==> config.mk <==
export PLATFORM = asap7
export DESIGN_NAME = seq_detect_param_flat
export DESIGN_NICKNAME = d
export VERILOG_FILES = /design/src/rtl/seq_detect_param_if.sv /design/src/rtl/seq_detect_param.sv /design/src/flat_wrapper.sv
export SDC_FILE = /design/constraint.sdc
export NUM_CORES = 1
export LEC_CHECK = 0
export ABC_AREA = 0
export BUFFER_PORTS_ARGS = -buffer_cell BUFx2_ASAP7_75t_R
export CAP_MARGIN = 20
export CORE_MARGIN = 1
export CORE_UTILIZATION = 28
export CORNER = BC
export CTS_BUF_LIST = BUFx2_ASAP7_75t_R
export CTS_CLUSTER_SIZE = 10
export DETAILED_ROUTE_END_ITERATION = 6
export GPL_ROUTABILITY_DRIVEN = 1
export PLACE_DENSITY = 0.57
export SETUP_SLACK_MARGIN = 30.0
export SYNTH_ARGS = -nofsm -noshare
export SYNTH_HDL_FRONTEND = slang
export SYNTH_SLANG_ARGS = --single-unit
==> constraint.sdc <==
# times in ps, capacitances in fF
create_clock -name clk -period 230 [get_ports clk]
set_input_delay 34.5 -clock clk [delete_from_list [all_inputs] [get_ports clk]]
set_output_delay 34.5 -clock clk [all_outputs]
set_load 1 [all_outputs]
==> src/rtl/seq_detect_param_if.sv <==
// rtl/seq_detect_param_if.sv - serial pattern detector bus: bit stream, pattern load, match outputs
interface seq_detect_param_if #(
   parameter int PAT_LEN = 4,
   parameter int CNT_W   = 8
);
   logic               en;
   logic               w;
   logic               pat_load;
   logic [PAT_LEN-1:0] pat_in;
   logic               cnt_clr;
   logic               z;
   logic [CNT_W-1:0]   match_cnt;
   logic               cnt_sat;

   modport master (
      output en, w, pat_load, pat_in, cnt_clr,
      input  z, match_cnt, cnt_sat
   );

   modport slave (
      input  en, w, pat_load, pat_in, cnt_clr,
      output z, match_cnt, cnt_sat
   );
endinterface

==> src/rtl/seq_detect_param.sv <==
// rtl/seq_detect_param.sv - loadable serial pattern detector with saturating match counter
module seq_detect_param #(
   parameter int                 PAT_LEN = 4,
   parameter logic [PAT_LEN-1:0] PATTERN = 4'b1101,
   parameter int                 OVERLAP = 1,
   parameter int                 CNT_W   = 8
) (
   input logic              clk,
   input logic              rst,
   seq_detect_param_if.slave bus
);
   localparam int FILL_W = $clog2(PAT_LEN + 1);
   localparam logic [FILL_W-1:0] FULL    = FILL_W'(PAT_LEN);
   localparam logic [CNT_W-1:0]  CNT_MAX = '1;

   logic [PAT_LEN-1:0] pat;
   logic [PAT_LEN-1:0] hist;
   logic [PAT_LEN-1:0] hist_n;
   logic [FILL_W-1:0]  fill;
   logic [FILL_W-1:0]  fill_n;
   logic               accept;
   logic               match;
   logic               z_q;
   logic [CNT_W-1:0]   cnt;

   // fill tracks how many valid bits hist holds, so a match needs a full window
   always_comb begin
      accept = bus.en && !bus.pat_load;
      hist_n = {hist[PAT_LEN-2:0], bus.w};
      fill_n = (fill == FULL) ? fill : fill + 1'b1;
      match  = accept && (fill_n == FULL) && (hist_n == pat);
   end

   always_ff @(posedge clk) begin
      if (rst) begin
         pat  <= PATTERN;
         hist <= '0;
         fill <= '0;
         z_q  <= 1'b0;
         cnt  <= '0;
      end else begin
         z_q <= match;
         if (bus.pat_load) begin
            pat  <= bus.pat_in;
            hist <= '0;
            fill <= '0;
         end else if (bus.en) begin
            hist <= hist_n;
            fill <= (match && (OVERLAP == 0)) ? '0 : fill_n;
         end

         // a coincident clear still counts the match that lands on the same edge
         if (match) begin
            if (bus.cnt_clr)
               cnt <= CNT_W'(1);
            else if (cnt != CNT_MAX)
               cnt <= cnt + 1'b1;
         end else if (bus.cnt_clr) begin
            cnt <= '0;
         end
      end
   end

   assign bus.z         = z_q;
   assign bus.match_cnt = cnt;
   assign bus.cnt_sat   = (cnt == CNT_MAX);
endmodule
==> src/flat_wrapper.sv <==
// flat-port wrapper written by rule: the top's interface ports become plain ports
module seq_detect_param_flat 
#(
   parameter int                 PAT_LEN = 4,
   parameter logic [PAT_LEN-1:0] PATTERN = 4'b1101,
   parameter int                 OVERLAP = 1,
   parameter int                 CNT_W   = 8
)
  (clk, rst, bus_en, bus_w, bus_pat_load, bus_pat_in, bus_cnt_clr, bus_z, bus_match_cnt, bus_cnt_sat);
  seq_detect_param_if #(.PAT_LEN(PAT_LEN), .CNT_W(CNT_W)) bus_i ();
  input logic clk;
  input logic rst;
  input wire logic [$bits(bus_i.en)-1:0] bus_en;
  input wire logic [$bits(bus_i.w)-1:0] bus_w;
  input wire logic [$bits(bus_i.pat_load)-1:0] bus_pat_load;
  input wire logic [$bits(bus_i.pat_in)-1:0] bus_pat_in;
  input wire logic [$bits(bus_i.cnt_clr)-1:0] bus_cnt_clr;
  output wire logic [$bits(bus_i.z)-1:0] bus_z;
  output wire logic [$bits(bus_i.match_cnt)-1:0] bus_match_cnt;
  output wire logic [$bits(bus_i.cnt_sat)-1:0] bus_cnt_sat;
  assign bus_i.en = bus_en;
  assign bus_i.w = bus_w;
  assign bus_i.pat_load = bus_pat_load;
  assign bus_i.pat_in = bus_pat_in;
  assign bus_i.cnt_clr = bus_cnt_clr;
  assign bus_z = bus_i.z;
  assign bus_match_cnt = bus_i.match_cnt;
  assign bus_cnt_sat = bus_i.cnt_sat;
  seq_detect_param #(.PAT_LEN(PAT_LEN), .PATTERN(PATTERN), .OVERLAP(OVERLAP), .CNT_W(CNT_W)) u_core (.clk(clk), .rst(rst), .bus(bus_i));
endmodule
==> asap7_excerpts/config.mk <==
# Some lines of asap7/config.mk
# A value set with ?= is a default, which the design's own settings replace.
export DONT_USE_CELLS          = *x1p*_ASAP7* *xp*_ASAP7*
export DONT_USE_CELLS          += SDF* ICG*
export PLACE_DENSITY ?= 0.60
export MIN_ROUTING_LAYER       ?= M2
export MIN_CLK_ROUTING_LAYER   ?= M4
export MAX_ROUTING_LAYER       ?= M7
==> asap7_excerpts/tech.lef <==
# Some lines of asap7/lef/asap7_tech_1x_201209.lef
LAYER M1
  TYPE ROUTING ;
  DIRECTION VERTICAL ;
  PITCH 0.036 ;
  WIDTH 0.018 ;
END M1
LAYER M2
  TYPE ROUTING ;
  DIRECTION HORIZONTAL ;
  WIDTH 0.018 ;
  PITCH 0.045 0.036 ;
END M2
LAYER M3
  TYPE ROUTING ;
  DIRECTION VERTICAL ;
  PITCH 0.036 ;
  WIDTH 0.018 ;
END M3
LAYER M4
  TYPE ROUTING ;
  DIRECTION HORIZONTAL ;
  PITCH 0.048 ;
  WIDTH 0.024 ;
END M4
LAYER M5
  TYPE ROUTING ;
  DIRECTION VERTICAL ;
  PITCH 0.048 ;
  WIDTH 0.024 ;
END M5
LAYER M6
  TYPE ROUTING ;
  DIRECTION HORIZONTAL ;
  PITCH 0.064 ;
  WIDTH 0.032 ;
END M6
LAYER M7
  TYPE ROUTING ;
  DIRECTION VERTICAL ;
  PITCH 0.064 ;
  WIDTH 0.032 ;
  TYPE ROUTING ;
  DIRECTION VERTICAL ;
END M7
# Some lines of asap7/lef/asap7sc7p5t_28_R_1x_220121a.lef
SITE asap7sc7p5t
  CLASS CORE ;
  SIZE 0.054 BY 0.270 ;
END asap7sc7p5t
==> asap7_excerpts/setRC.tcl <==
# Some lines of asap7/setRC.tcl
# Resistance in kohm and capacitance in fF, per um of wire. Final timing uses extracted values instead.
set_layer_rc -layer M2 -resistance 4.62311E-02 -capacitance 1.84542E-01
set_layer_rc -layer M3 -resistance 3.63251E-02 -capacitance 1.53955E-01
set_layer_rc -layer M4 -resistance 2.03083E-02 -capacitance 1.89434E-01
set_layer_rc -layer M5 -resistance 1.93005E-02 -capacitance 1.71593E-01
set_layer_rc -layer M6 -resistance 1.18619E-02 -capacitance 1.76146E-01
set_layer_rc -layer M7 -resistance 1.25311E-02 -capacitance 1.47030E-01
set_wire_rc -signal -resistance 3.23151E-02 -capacitance 1.73323E-01
set_wire_rc -clock -resistance 5.13971E-02 -capacitance 1.44549E-01
==> asap7_excerpts/cells.lib <==
/* Excerpt of the cell library that the flow read, with its values unchanged. Cells: for some kinds
   of gate, the type with the most total area after synthesis of the first run. It also covers part
   of the worst setup path after layout of the first run. Some of that path's arcs have their delay
   table, in full. Units and nominal conditions, the same in each file, are given once. Everything
   else is left out. */
/* asap7/lib/NLDM/asap7sc7p5t_AO_RVT_FF_nldm_211120.lib.gz */
library (asap7sc7p5t_AO_RVT_FF_nldm_211120) {
  delay_model : table_lookup;
  capacitive_load_unit (1,ff);
  leakage_power_unit : "1pW";
  time_unit : "1ps";
  voltage_unit : "1V";
  input_threshold_pct_fall : 50;
  input_threshold_pct_rise : 50;
  nom_temperature : 0;
  nom_voltage : 0.77;
  output_threshold_pct_fall : 50;
  output_threshold_pct_rise : 50;
  slew_lower_threshold_pct_fall : 10;
  slew_lower_threshold_pct_rise : 10;
  slew_upper_threshold_pct_fall : 90;
  slew_upper_threshold_pct_rise : 90;
  operating_conditions (PVT_0P77V_0C) {
    process : 1;
    temperature : 0;
    voltage : 0.77;
  }
  cell (AO31x2_ASAP7_75t_R) {
    area : 0.23328;
    leakage_power () {
      value : 141.733;
    }
    pin (Y) {
      direction : output;
      function : "(A1 * A2 * A3) + (B)";
    }
    pin (A1) {
      direction : input;
      capacitance : 1.23661;
    }
    pin (A2) {
      direction : input;
      capacitance : 1.15767;
    }
    pin (A3) {
      direction : input;
      capacitance : 1.1476;
    }
    pin (B) {
      direction : input;
      capacitance : 0.995971;
    }
  }
}
/* asap7/lib/NLDM/asap7sc7p5t_INVBUF_RVT_FF_nldm_220122.lib.gz */
library (asap7sc7p5t_INVBUF_RVT_FF_nldm_211120) {
  lu_table_template (delay_template_7x7_x1) {
    variable_1 : input_net_transition;
    variable_2 : total_output_net_capacitance;
  }
  cell (BUFx3_ASAP7_75t_R) {
    area : 0.08748;
    pin (Y) {
      direction : output;
      function : "A";
      timing () {
        related_pin : "A";
        timing_sense : positive_unate;
        timing_type : combinational;
        cell_rise (delay_template_7x7_x1) {
          index_1 ("5, 10, 20, 40, 80, 160, 320");
          index_2 ("1.44, 2.88, 5.76, 11.52, 23.04, 46.08, 92.16");
          values ( \
            "11.5991, 13.2707, 16.1685, 21.4832, 31.7658, 52.1587, 92.8633", \
            "13.1278, 14.7776, 17.6644, 22.9715, 33.2555, 53.6453, 94.3518", \
            "15.8255, 17.495, 20.3944, 25.6585, 35.9459, 56.3511, 97.0527", \
            "19.397, 21.1285, 24.0605, 29.4169, 39.6587, 60.0748, 100.767", \
            "24.01, 25.8579, 28.8689, 34.2457, 44.549, 64.9698, 105.804", \
            "29.7434, 31.8028, 35.0564, 40.4207, 50.6544, 71.1613, 111.883", \
            "36.184, 38.5544, 42.1955, 48.0169, 58.3653, 78.6883, 119.356" \
          );
        }
      }
    }
    pin (A) {
      direction : input;
      capacitance : 0.693513;
    }
  }
}
/* asap7/lib/NLDM/asap7sc7p5t_OA_RVT_FF_nldm_211120.lib.gz */
library (asap7sc7p5t_OA_RVT_FF_nldm_211120) {
  cell (OA211x2_ASAP7_75t_R) {
    area : 0.11664;
    leakage_power () {
      value : 109.87;
    }
    pin (Y) {
      direction : output;
      function : "(A1 * B * C) + (A2 * B * C)";
    }
    pin (A1) {
      direction : input;
      capacitance : 0.541166;
    }
    pin (A2) {
      direction : input;
      capacitance : 0.570419;
    }
    pin (B) {
      direction : input;
      capacitance : 0.437017;
    }
    pin (C) {
      direction : input;
      capacitance : 0.447261;
    }
  }
}
/* asap7/lib/NLDM/asap7sc7p5t_SIMPLE_RVT_FF_nldm_211120.lib.gz */
library (asap7sc7p5t_SIMPLE_RVT_FF_nldm_250407) {
  lu_table_template (delay_template_7x7) {
    variable_1 : input_net_transition;
    variable_2 : total_output_net_capacitance;
  }
  cell (AND3x4_ASAP7_75t_R) {
    area : 0.20412;
    pin (Y) {
      direction : output;
      function : "(A * B * C)";
      timing () {
        related_pin : "C";
        timing_sense : positive_unate;
        timing_type : combinational;
        cell_rise (delay_template_7x7) {
          index_1 ("5, 10, 20, 40, 80, 160, 320");
          index_2 ("2.88, 5.76, 11.52, 23.04, 46.08, 92.16, 184.32");
          values ( \
            "20.7938, 23.747, 28.6448, 37.1384, 52.9145, 83.7348, 145.114", \
            "21.6579, 24.6117, 29.5085, 37.9945, 53.7743, 84.599, 145.985", \
            "23.0752, 26.0258, 30.9204, 39.426, 55.1939, 86.0249, 147.426", \
            "25.0937, 28.104, 33.0699, 41.6414, 57.4585, 88.2791, 149.665", \
            "27.8364, 30.9165, 35.9627, 44.6283, 60.585, 91.4947, 152.884", \
            "31.0597, 34.289, 39.4911, 48.3417, 64.3566, 95.3247, 156.835", \
            "33.1514, 36.7311, 42.3276, 51.5006, 67.7579, 98.8182, 160.343" \
          );
        }
      }
    }
    pin (A) {
      direction : input;
      capacitance : 1.08526;
    }
    pin (B) {
      direction : input;
      capacitance : 1.04071;
    }
    pin (C) {
      direction : input;
      capacitance : 1.07619;
    }
  }
  cell (AND5x2_ASAP7_75t_R) {
    area : 0.2916;
    cell_leakage_power : 112.569;
    leakage_power () {
      value : 112.569;
    }
    pin (Y) {
      direction : output;
      function : "(A * B * C * D * E)";
    }
    pin (A) {
      direction : input;
      capacitance : 1.08663;
    }
    pin (B) {
      direction : input;
      capacitance : 1.0386;
    }
    pin (C) {
      direction : input;
      capacitance : 1.07039;
    }
    pin (D) {
      direction : input;
      capacitance : 1.03709;
    }
    pin (E) {
      direction : input;
      capacitance : 1.02537;
    }
  }
  cell (NAND2x1_ASAP7_75t_R) {
    area : 0.08748;
    cell_leakage_power : 73.0228;
    leakage_power () {
      value : 73.0228;
    }
    pin (Y) {
      direction : output;
      function : "(!A) + (!B)";
    }
    pin (A) {
      direction : input;
      capacitance : 1.07898;
    }
    pin (B) {
      direction : input;
      capacitance : 1.08055;
    }
  }
}
/* asap7/lib/NLDM/asap7sc7p5t_SEQ_RVT_FF_nldm_220123.lib */
library (asap7sc7p5t_SEQ_RVT_FF_nldm_220123) {
  cell (DFFHQNx1_ASAP7_75t_R) {
    area : 0.2916;
    leakage_power () {
      value : 150.698;
    }
    pin (QN) {
      direction : output;
      function : "IQN";
    }
    pin (CLK) {
      direction : input;
      capacitance : 0.52201;
    }
    pin (D) {
      direction : input;
      capacitance : 0.62135;
    }
    ff (IQN,IQNN) {
      clocked_on : "CLK";
      next_state : "!D";
    }
  }
}
---- The excerpt's cells in the synthesized netlist of the first run ----
cells by type
  cell              count  area (um^2)
  DFFHQNx1          19     5.540
  OA211x2           10     1.166
  AO31x2            4      0.933
  NAND2x1           8      0.700
  AND5x2            2      0.583
  BUFx3             1      0.087
  other types (24)  62     5.701
  all cells         106    14.711

---- Worst setup path after layout of the first run, arc by arc ----
Loads are pin plus wire capacitance. Wire resistance can move a delay away from a plain table lookup.
launch
  path kind ............................... reg-to-output
  launch clock arrival .................... 34.3 ps
arc by arc
  cell      pins       edges         input wire delay (ps)  input transition (ps)  load (fF)  arc delay (ps)
  DFFHQNx1  CLK to QN  rise to fall  0.0                    26.2                   2.15       44.0
  NOR2x1    B to Y     fall to rise  0.2                    21.6                   2.05       14.0
  AND5x2    E to Y     rise to rise  0.1                    18.6                   3.07       33.5
  AND3x4    C to Y     rise to rise  0.3                    16.8                   1.83       21.5
  BUFx3     A to Y     rise to rise  0.2                    8.9                    1.12       12.4
end of the path
  arrival ................................. 160.7 ps
  data required time ...................... 195.5 ps
  slack ................................... 34.8 ps

==> impl_metrics.env, run 1 <==
export IMPL_dieArea_um2=85.5
export IMPL_wl_m2_um=107
export IMPL_period_needed_ps=195
export IMPL_cap_violations=0
export IMPL_worstMarginPinSlew_ps=43.2
export IMPL_post_dp_hpwl_um=198
export IMPL_min_path_type="input port to flop"
export IMPL_drive_gt1_frac=0.533
export IMPL_critPathRequiredTime_ps=196
export IMPL_path_clk_slew_ps=26
export IMPL_clk_latency_ps=34
export IMPL_finalClockSkew_ps=3.19
export IMPL_track_usage=0.0405
export IMPL_p_sw_uw=54.2
export IMPL_rsz0062_at_grt="false"
export IMPL_dr_pass1_iters=4
export IMPL_relSlewSlack=0.865
export IMPL_swShare=0.258
export IMPL_p_int_uw=156
export IMPL_pre_cts_slack_ps=34.7
export IMPL_dr_wl_m3_um=128
export IMPL_cp_end_kind="primary output"
export IMPL_power_density_mw_per_mm2=11100
export IMPL_synth_cell_types=30
export IMPL_cts_root_buf="BUFx2"
export IMPL_portBuffers=19
export IMPL_grt_ovfl_total=0
export IMPL_dieHeight_um=9.25
export IMPL_fin_cells=189
export IMPL_cts_tree="done"
export IMPL_clkSinkCount=19
export IMPL_cts_buffers_inserted=3
export IMPL_final_cell_area_um2=18.9
export IMPL_worstPathArrival_ps=161
export IMPL_cts_htree_levels=1
export IMPL_grt_pass1_wl_um=453
export IMPL_wirelength_um=264
export IMPL_synthCells=106
export IMPL_via_count=1051
export IMPL_timing_final_ws_setup_ps=34.8
export IMPL_synth_nets=116
export IMPL_areaGrowthSynthToFinish_pct=28.5
export IMPL_ys_ff_latch=19
export IMPL_routabilityCongestion=0.498
export IMPL_crit_fanout=3
export IMPL_wl_per_cell_um=1.40
export IMPL_rows=26
export IMPL_core_area_um2=50.4
export IMPL_yosysWarnings=1
export IMPL_detail_route_iter0_violations=11
export IMPL_hold_viol_final=0
export IMPL_cts_buffer_depth=2
export IMPL_tns_ps=0
export IMPL_grt_max_degree=12
export IMPL_fmax_mhz=5120
export IMPL_syn_avg_cell_area_um2=0.139
export IMPL_timing_final_crit_share=0.849
export IMPL_hold_buffers=0
export IMPL_slowest_stage="DFFHQNx1"
export IMPL_ir_drop_mv=2.73
export IMPL_detail_route_antenna_nets=0
export IMPL_seq_power_share=0.615
export IMPL_comb_power_share=0.101
export IMPL_cpPeakStageDelay_ps=44
export IMPL_crit_path_start_kind="flop"
export IMPL_outcome="complete, no violations"
export IMPL_crit_type="flop to primary output"
export IMPL_clkPwrFrac=0.284
export IMPL_initial_utilization=0.292
export IMPL_m4_length_um=19
export IMPL_finalSetupViolCount=0
export IMPL_io_pins=20
export IMPL_drv_slew=0
export IMPL_diodes=0
export IMPL_async_flop_share=0
export IMPL_ys_flop_type="DFFHQNx1"
export IMPL_grt_pass1_vias=1029
export IMPL_die_w_um=9.25
export IMPL_syn_cell_area_um2=14.7
export IMPL_via_per_inst=5.56
export IMPL_path_cells="NOR2x1, AND5x2, AND3x4, BUFx3"
export IMPL_placedCellCount=175
export IMPL_nets=148
export IMPL_drc=0
export IMPL_final_core_util=0.375
export IMPL_p_leak_uw=0.0115
export IMPL_dpl_cell_area_um2=17.5
export IMPL_seq_area_frac_synth=0.377
==> Yosys cell counts, types with 2 or more instances <==
| cell | count | area (um^2) |
|---|---|---|
| OR2x2 | 6 | 0.525 |
| OA21x2 | 3 | 0.306 |
| NOR2x1 | 6 | 0.525 |
| NAND2x1 | 8 | 0.700 |
| INVx1 | 13 | 0.569 |
| OR3x1 | 4 | 0.350 |
| AND5x2 | 2 | 0.583 |
| XNOR2x2 | 2 | 0.321 |
| AND4x1 | 2 | 0.204 |
| DFFHQNx1 | 19 | 5.54 |
| OA211x2 | 10 | 1.17 |
| AO31x2 | 4 | 0.933 |
| AO21x1 | 3 | 0.262 |
| INVx2 | 5 | 0.292 |
| OA221x2 | 2 | 0.467 |
| AND3x1 | 3 | 0.262 |
==> final cells by class <==
cell class,count,area (um^2)
repair buffers,29,2.27
clock inverters,1,0.0583
multi-input cells,66,8.37
flip-flops and latches,19,5.54
well taps,52,1.52
inverters,19,0.933
fillers,259,31.5
clock buffers,3,0.219
==> power by group through the flow <==
stage	combinational (uW)	clock, uW	sequential (uW)
floorplan	15.9	0	134
global placement	21.2	0	134
detailed placement	21.3	0	135
CTS	21.4	61.2	130
global route	22.5	65.2	130
finish	21.2	59.8	129
==> metal layers <==
layer	vias up	GRT usage	part of all wire
M3	34	0.0779	0.48
M7	-	0	0
M6	0	0	0
M1	434	-	-
M4	13	0.0227	0.072
M5	0	0.0108	0.030
M2	570	0.0869	0.41
==> cell families after synthesis <==
logic type,after synthesis,synth area share
flops,19,0.377
xor+xnor,3,0.0337
compound gates,27,0.259
buf+inv,21,0.0743
simple gates,36,0.257
==> through the flow <==
stage,hold slack (ps),total power (uW)
final,17.3,211
after global routing,15.7,217
after CTS,16.9,212
after detailed placement,45.8,156
after global placement,45.7,156
after floorplan,36.5,150
==> state kept, by name (all words and copies together), names as in the netlist <==
name,flops
u_core.bus.z,1
u_core.fill,3
u_core.hist,3
u_core.bus.match_cnt,8
u_core.pat,4
==> layout by cell type, fill, tap and decap left out <==
master	synthesis	routed
AND3x1	3	2
DFFHQNx1	19	19
OA21x2	3	3
OA221x2	2	2
AOI21x1	1	1
BUFx2	1	21
XOR2x1	1	1
INVx2	5	6
NAND2x1	8	8
AOI22x1	1	1
INVx1	13	13
AND5x2	2	3
OR2x2	6	6
OR4x1	1	1
AND3x4	0	1
NAND2x2	1	1
XNOR2x2	2	2
BUFx3	1	11
NOR2x1	6	6
OAI21x1	1	1
AO32x1	1	1
AO21x1	3	3
OA211x2	10	10
OA222x2	1	1
OR3x1	4	4
AND2x4	1	1
AO31x2	4	4
OR5x1	1	1
AND4x1	2	2
INVx3	1	1
==> worst paths after layout <==
check / start / to / slack [ps] / cells after the start
max: u_core.bus.match_cnt[0] / bus_cnt_sat / 35 / 4
min: rst / u_core.pat[0] / 17 / 2
max reg2reg: u_core.fill[0] / u_core.bus.match_cnt[5] / 38 / 5
min reg2reg: u_core.pat[0] / u_core.pat[0] / 46 / 2
==> worst max-delay path, delay by kind of cell, from the launching register on <==
| kind | cells | cell delay [ps] |
|---|---|---|
| simple gates | 3 | 69 |
| flops | 1 | 44 |
| buf+inv | 1 | 12 |
==> timing repair <==
| item | CTS | global route |
|---|---|---|
| gates cloned | 0 | 0 |
| gates resized for setup | 3 | 1 |
| pin swaps | 1 | 1 |
| setup buffers | 6 | 4 |
| endpoints found under the setup margin | 1 | 1 |
No activity file was read; power rests on OpenSTA's default activity.
==> run 2: changes to the inputs <==
--- a/config.mk
+++ b/config.mk
@@ -15,7 +15,7 @@
 export CTS_CLUSTER_SIZE = 10
 export DETAILED_ROUTE_END_ITERATION = 6
 export GPL_ROUTABILITY_DRIVEN = 1
-export PLACE_DENSITY = 0.57
+export PLACE_DENSITY = 0.59
 export SETUP_SLACK_MARGIN = 30.0
 export SYNTH_ARGS = -nofsm -noshare
 export SYNTH_HDL_FRONTEND = slang
==> constraint.sdc (replaced) <==
# times in ps, capacitances in fF
create_clock -name clk -period 160 [get_ports clk]
set_input_delay 24 -clock clk [delete_from_list [all_inputs] [get_ports clk]]
set_output_delay 24 -clock clk [all_outputs]
set_load 1 [all_outputs]
==> impl_metrics.env, run 2 (synthesis results as in run 1) <==
export IMPL_die_w_um=9.25
export IMPL_worstMarginPinSlew_ps=37.5
export IMPL_clkPwrFrac=0.276
export IMPL_p_leak_uw=0.0163
export IMPL_drv_slew=0
export IMPL_grt_pass1_wl_um=526
export IMPL_core_area_um2=50.4
export IMPL_dieArea_um2=85.5
export IMPL_grt_max_degree=12
export IMPL_power_density_mw_per_mm2=14100
export IMPL_grt_ovfl_total=0
export IMPL_initial_utilization=0.292
export IMPL_finalPower_uw=316
export IMPL_final_cell_mix="38 x BUFx3, 17 x DFFHQNx1, 15 x BUFx2, 10 x OA211x2, 9 x INVx1"
export IMPL_dieHeight_um=9.25
export IMPL_cts_tree="done"
export IMPL_final_core_util=0.445
export IMPL_dr_pass1_iters=3
export IMPL_hold_buffers=0
export IMPL_relSlewSlack=0.883
export IMPL_crit_type="flop to primary output"
export IMPL_comb_power_share=0.138
export IMPL_detail_route_antenna_nets=0
export IMPL_swShare=0.265
export IMPL_slowest_stage="DFFHQNx1"
export IMPL_nets=178
export IMPL_rr_startpoint="u_core.fill[1]"
export IMPL_grt_pass1_vias=1198
export IMPL_finalSetupViolCount=10
export IMPL_rsz0062_at_grt="true"
export IMPL_dpl_cell_area_um2=19.8
export IMPL_cpPeakStageDelay_ps=44
export IMPL_timing_final_ws_setup_ps=-18.1
export IMPL_hold_end="u_core.pat[2]"
export IMPL_drc=0
export IMPL_p_sw_uw=83.5
export IMPL_diodes=0
export IMPL_cap_violations=0
export IMPL_post_dp_hpwl_um=227
export IMPL_fmax_mhz=5610
export IMPL_rows=26
export IMPL_rr_endpoint="u_core.bus.match_cnt[5]"
export IMPL_via_per_inst=5.30
export IMPL_crit_fanout=2
export IMPL_fin_cells=219
export IMPL_period_needed_ps=178
export IMPL_path_clk_slew_ps=27
export IMPL_nFillCells=266
export IMPL_drive_gt1_frac=0.653
export IMPL_final_common_cell="BUFx3"
export IMPL_seq_power_share=0.586
export IMPL_crit_path_start_kind="flop"
export IMPL_detail_route_iter0_violations=12
export IMPL_path_cells="INVx2, AND5x2, AND3x4, BUFx6f"
export IMPL_finalClockSkew_ps=0.930
export IMPL_io_pins=20
export IMPL_outcome="finished, violations left"
export IMPL_cts_htree_levels=1
export IMPL_hold_viol_final=0
export IMPL_cts_root_buf="BUFx2"
export IMPL_critPathRequiredTime_ps=136
export IMPL_ir_drop_mv=3.24
export IMPL_routabilityCongestion=0.526
export IMPL_timing_final_crit_share=1.11
export IMPL_largest_reg_flops=8
export IMPL_p_int_uw=232
export IMPL_final_cell_area_um2=22.4
export IMPL_portBuffers=19
export IMPL_violations="negative setup slack"
export IMPL_wl_per_cell_um=1.44
export IMPL_min_delay_start="rst"
export IMPL_cts_buffers_inserted=3
export IMPL_pre_cts_slack_ps=-19.9
export IMPL_cts_buffer_depth=2
export IMPL_min_path_type="input port to flop"
export IMPL_wirelength_um=316
export IMPL_reg2regPathDepth=5
export IMPL_clk_latency_ps=34
export IMPL_cp_end_kind="primary output"
export IMPL_via_count=1160
export IMPL_track_usage=0.0475
export IMPL_clkSinkCount=19
export IMPL_r2r_slack_ps=-10
export IMPL_worstPathArrival_ps=154
export IMPL_placedCellCount=199
export IMPL_areaGrowthSynthToFinish_pct=52.4
export IMPL_whs_path_depth=2
## run 2: repair_timing
| action | CTS | global route |
|---|---|---|
| setup buffers | 9 | 5 |
| setup endpoints to repair | 18 | 19 |
| hold endpoints to repair | 0 | 0 |
| gates resized for setup | 23 | 3 |
| pin swaps | 8 | 7 |
| gates cloned | 2 | 0 |
## run 2: per-layer routing
layer,part of all wire,GRT usage,routed length [um],vias up
M2,0.38,0.0935,120,608
M5,0.019,0.00937,6,0
M1,-,-,-,497
M4,0.073,0.0203,23,8
M6,0,0,0,0
M3,0.53,0.106,166,47
M7,0,0,0,-
## run 2: power by group through the flow
stage	sequential [uW]	combinational, uW	clock, uW
finish	185	43.5	87.2
global route	185	45.6	92.5
CTS	185	43.7	88.5
detailed placement	192	41.1	0
global placement	192	40.7	0
floorplan	193	22.8	0
## run 2: how the worst max path moves through the flow
stage                              end  slack, ps  depth (start not counted)                    start
6_report                   bus_cnt_sat        -18                          4  u_core.bus.match_cnt[2]
5_1_grt                    bus_cnt_sat        -22                          4  u_core.bus.match_cnt[5]
4_1_cts                    bus_cnt_sat        -18                          4  u_core.bus.match_cnt[2]
3_5_place_dp   u_core.bus.match_cnt[5]        -20                          5           u_core.fill[0]
3_3_place_gp   u_core.bus.match_cnt[5]        -17                          5           u_core.fill[0]
2_1_floorplan  u_core.bus.match_cnt[5]        -20                          5           u_core.fill[0]
## run 2: final cells by class
type / count / area [um^2] / share of cell area
Multi-Input combinational cell: 68 / 8.81 / 0.393
Sequential cell: 19 / 5.57 / 0.248
Timing Repair Buffer: 57 / 5.22 / 0.233
Tap cell: 52 / 1.52 / 0.0676
Inverter: 19 / 1.04 / 0.0462
Clock buffer: 3 / 0.219 / 0.00975
Clock inverter: 1 / 0.0583 / 0.00260
## run 2: worst max-delay path: cells and delay by family, from the launching register on
family	cells	cell delay, ps
buffers and inverters	2	21
DFF	1	44
and+or+nand+nor	2	52
## run 2: through the flow
stage          TNS, ps  hold WS (ps)
3_5_place_dp      -114          46.8
3_3_place_gp      -101          46.4
5_1_grt          -96.9          5.34
6_report         -61.8          6.08
2_1_floorplan     -118          26.0
4_1_cts          -86.4          6.36
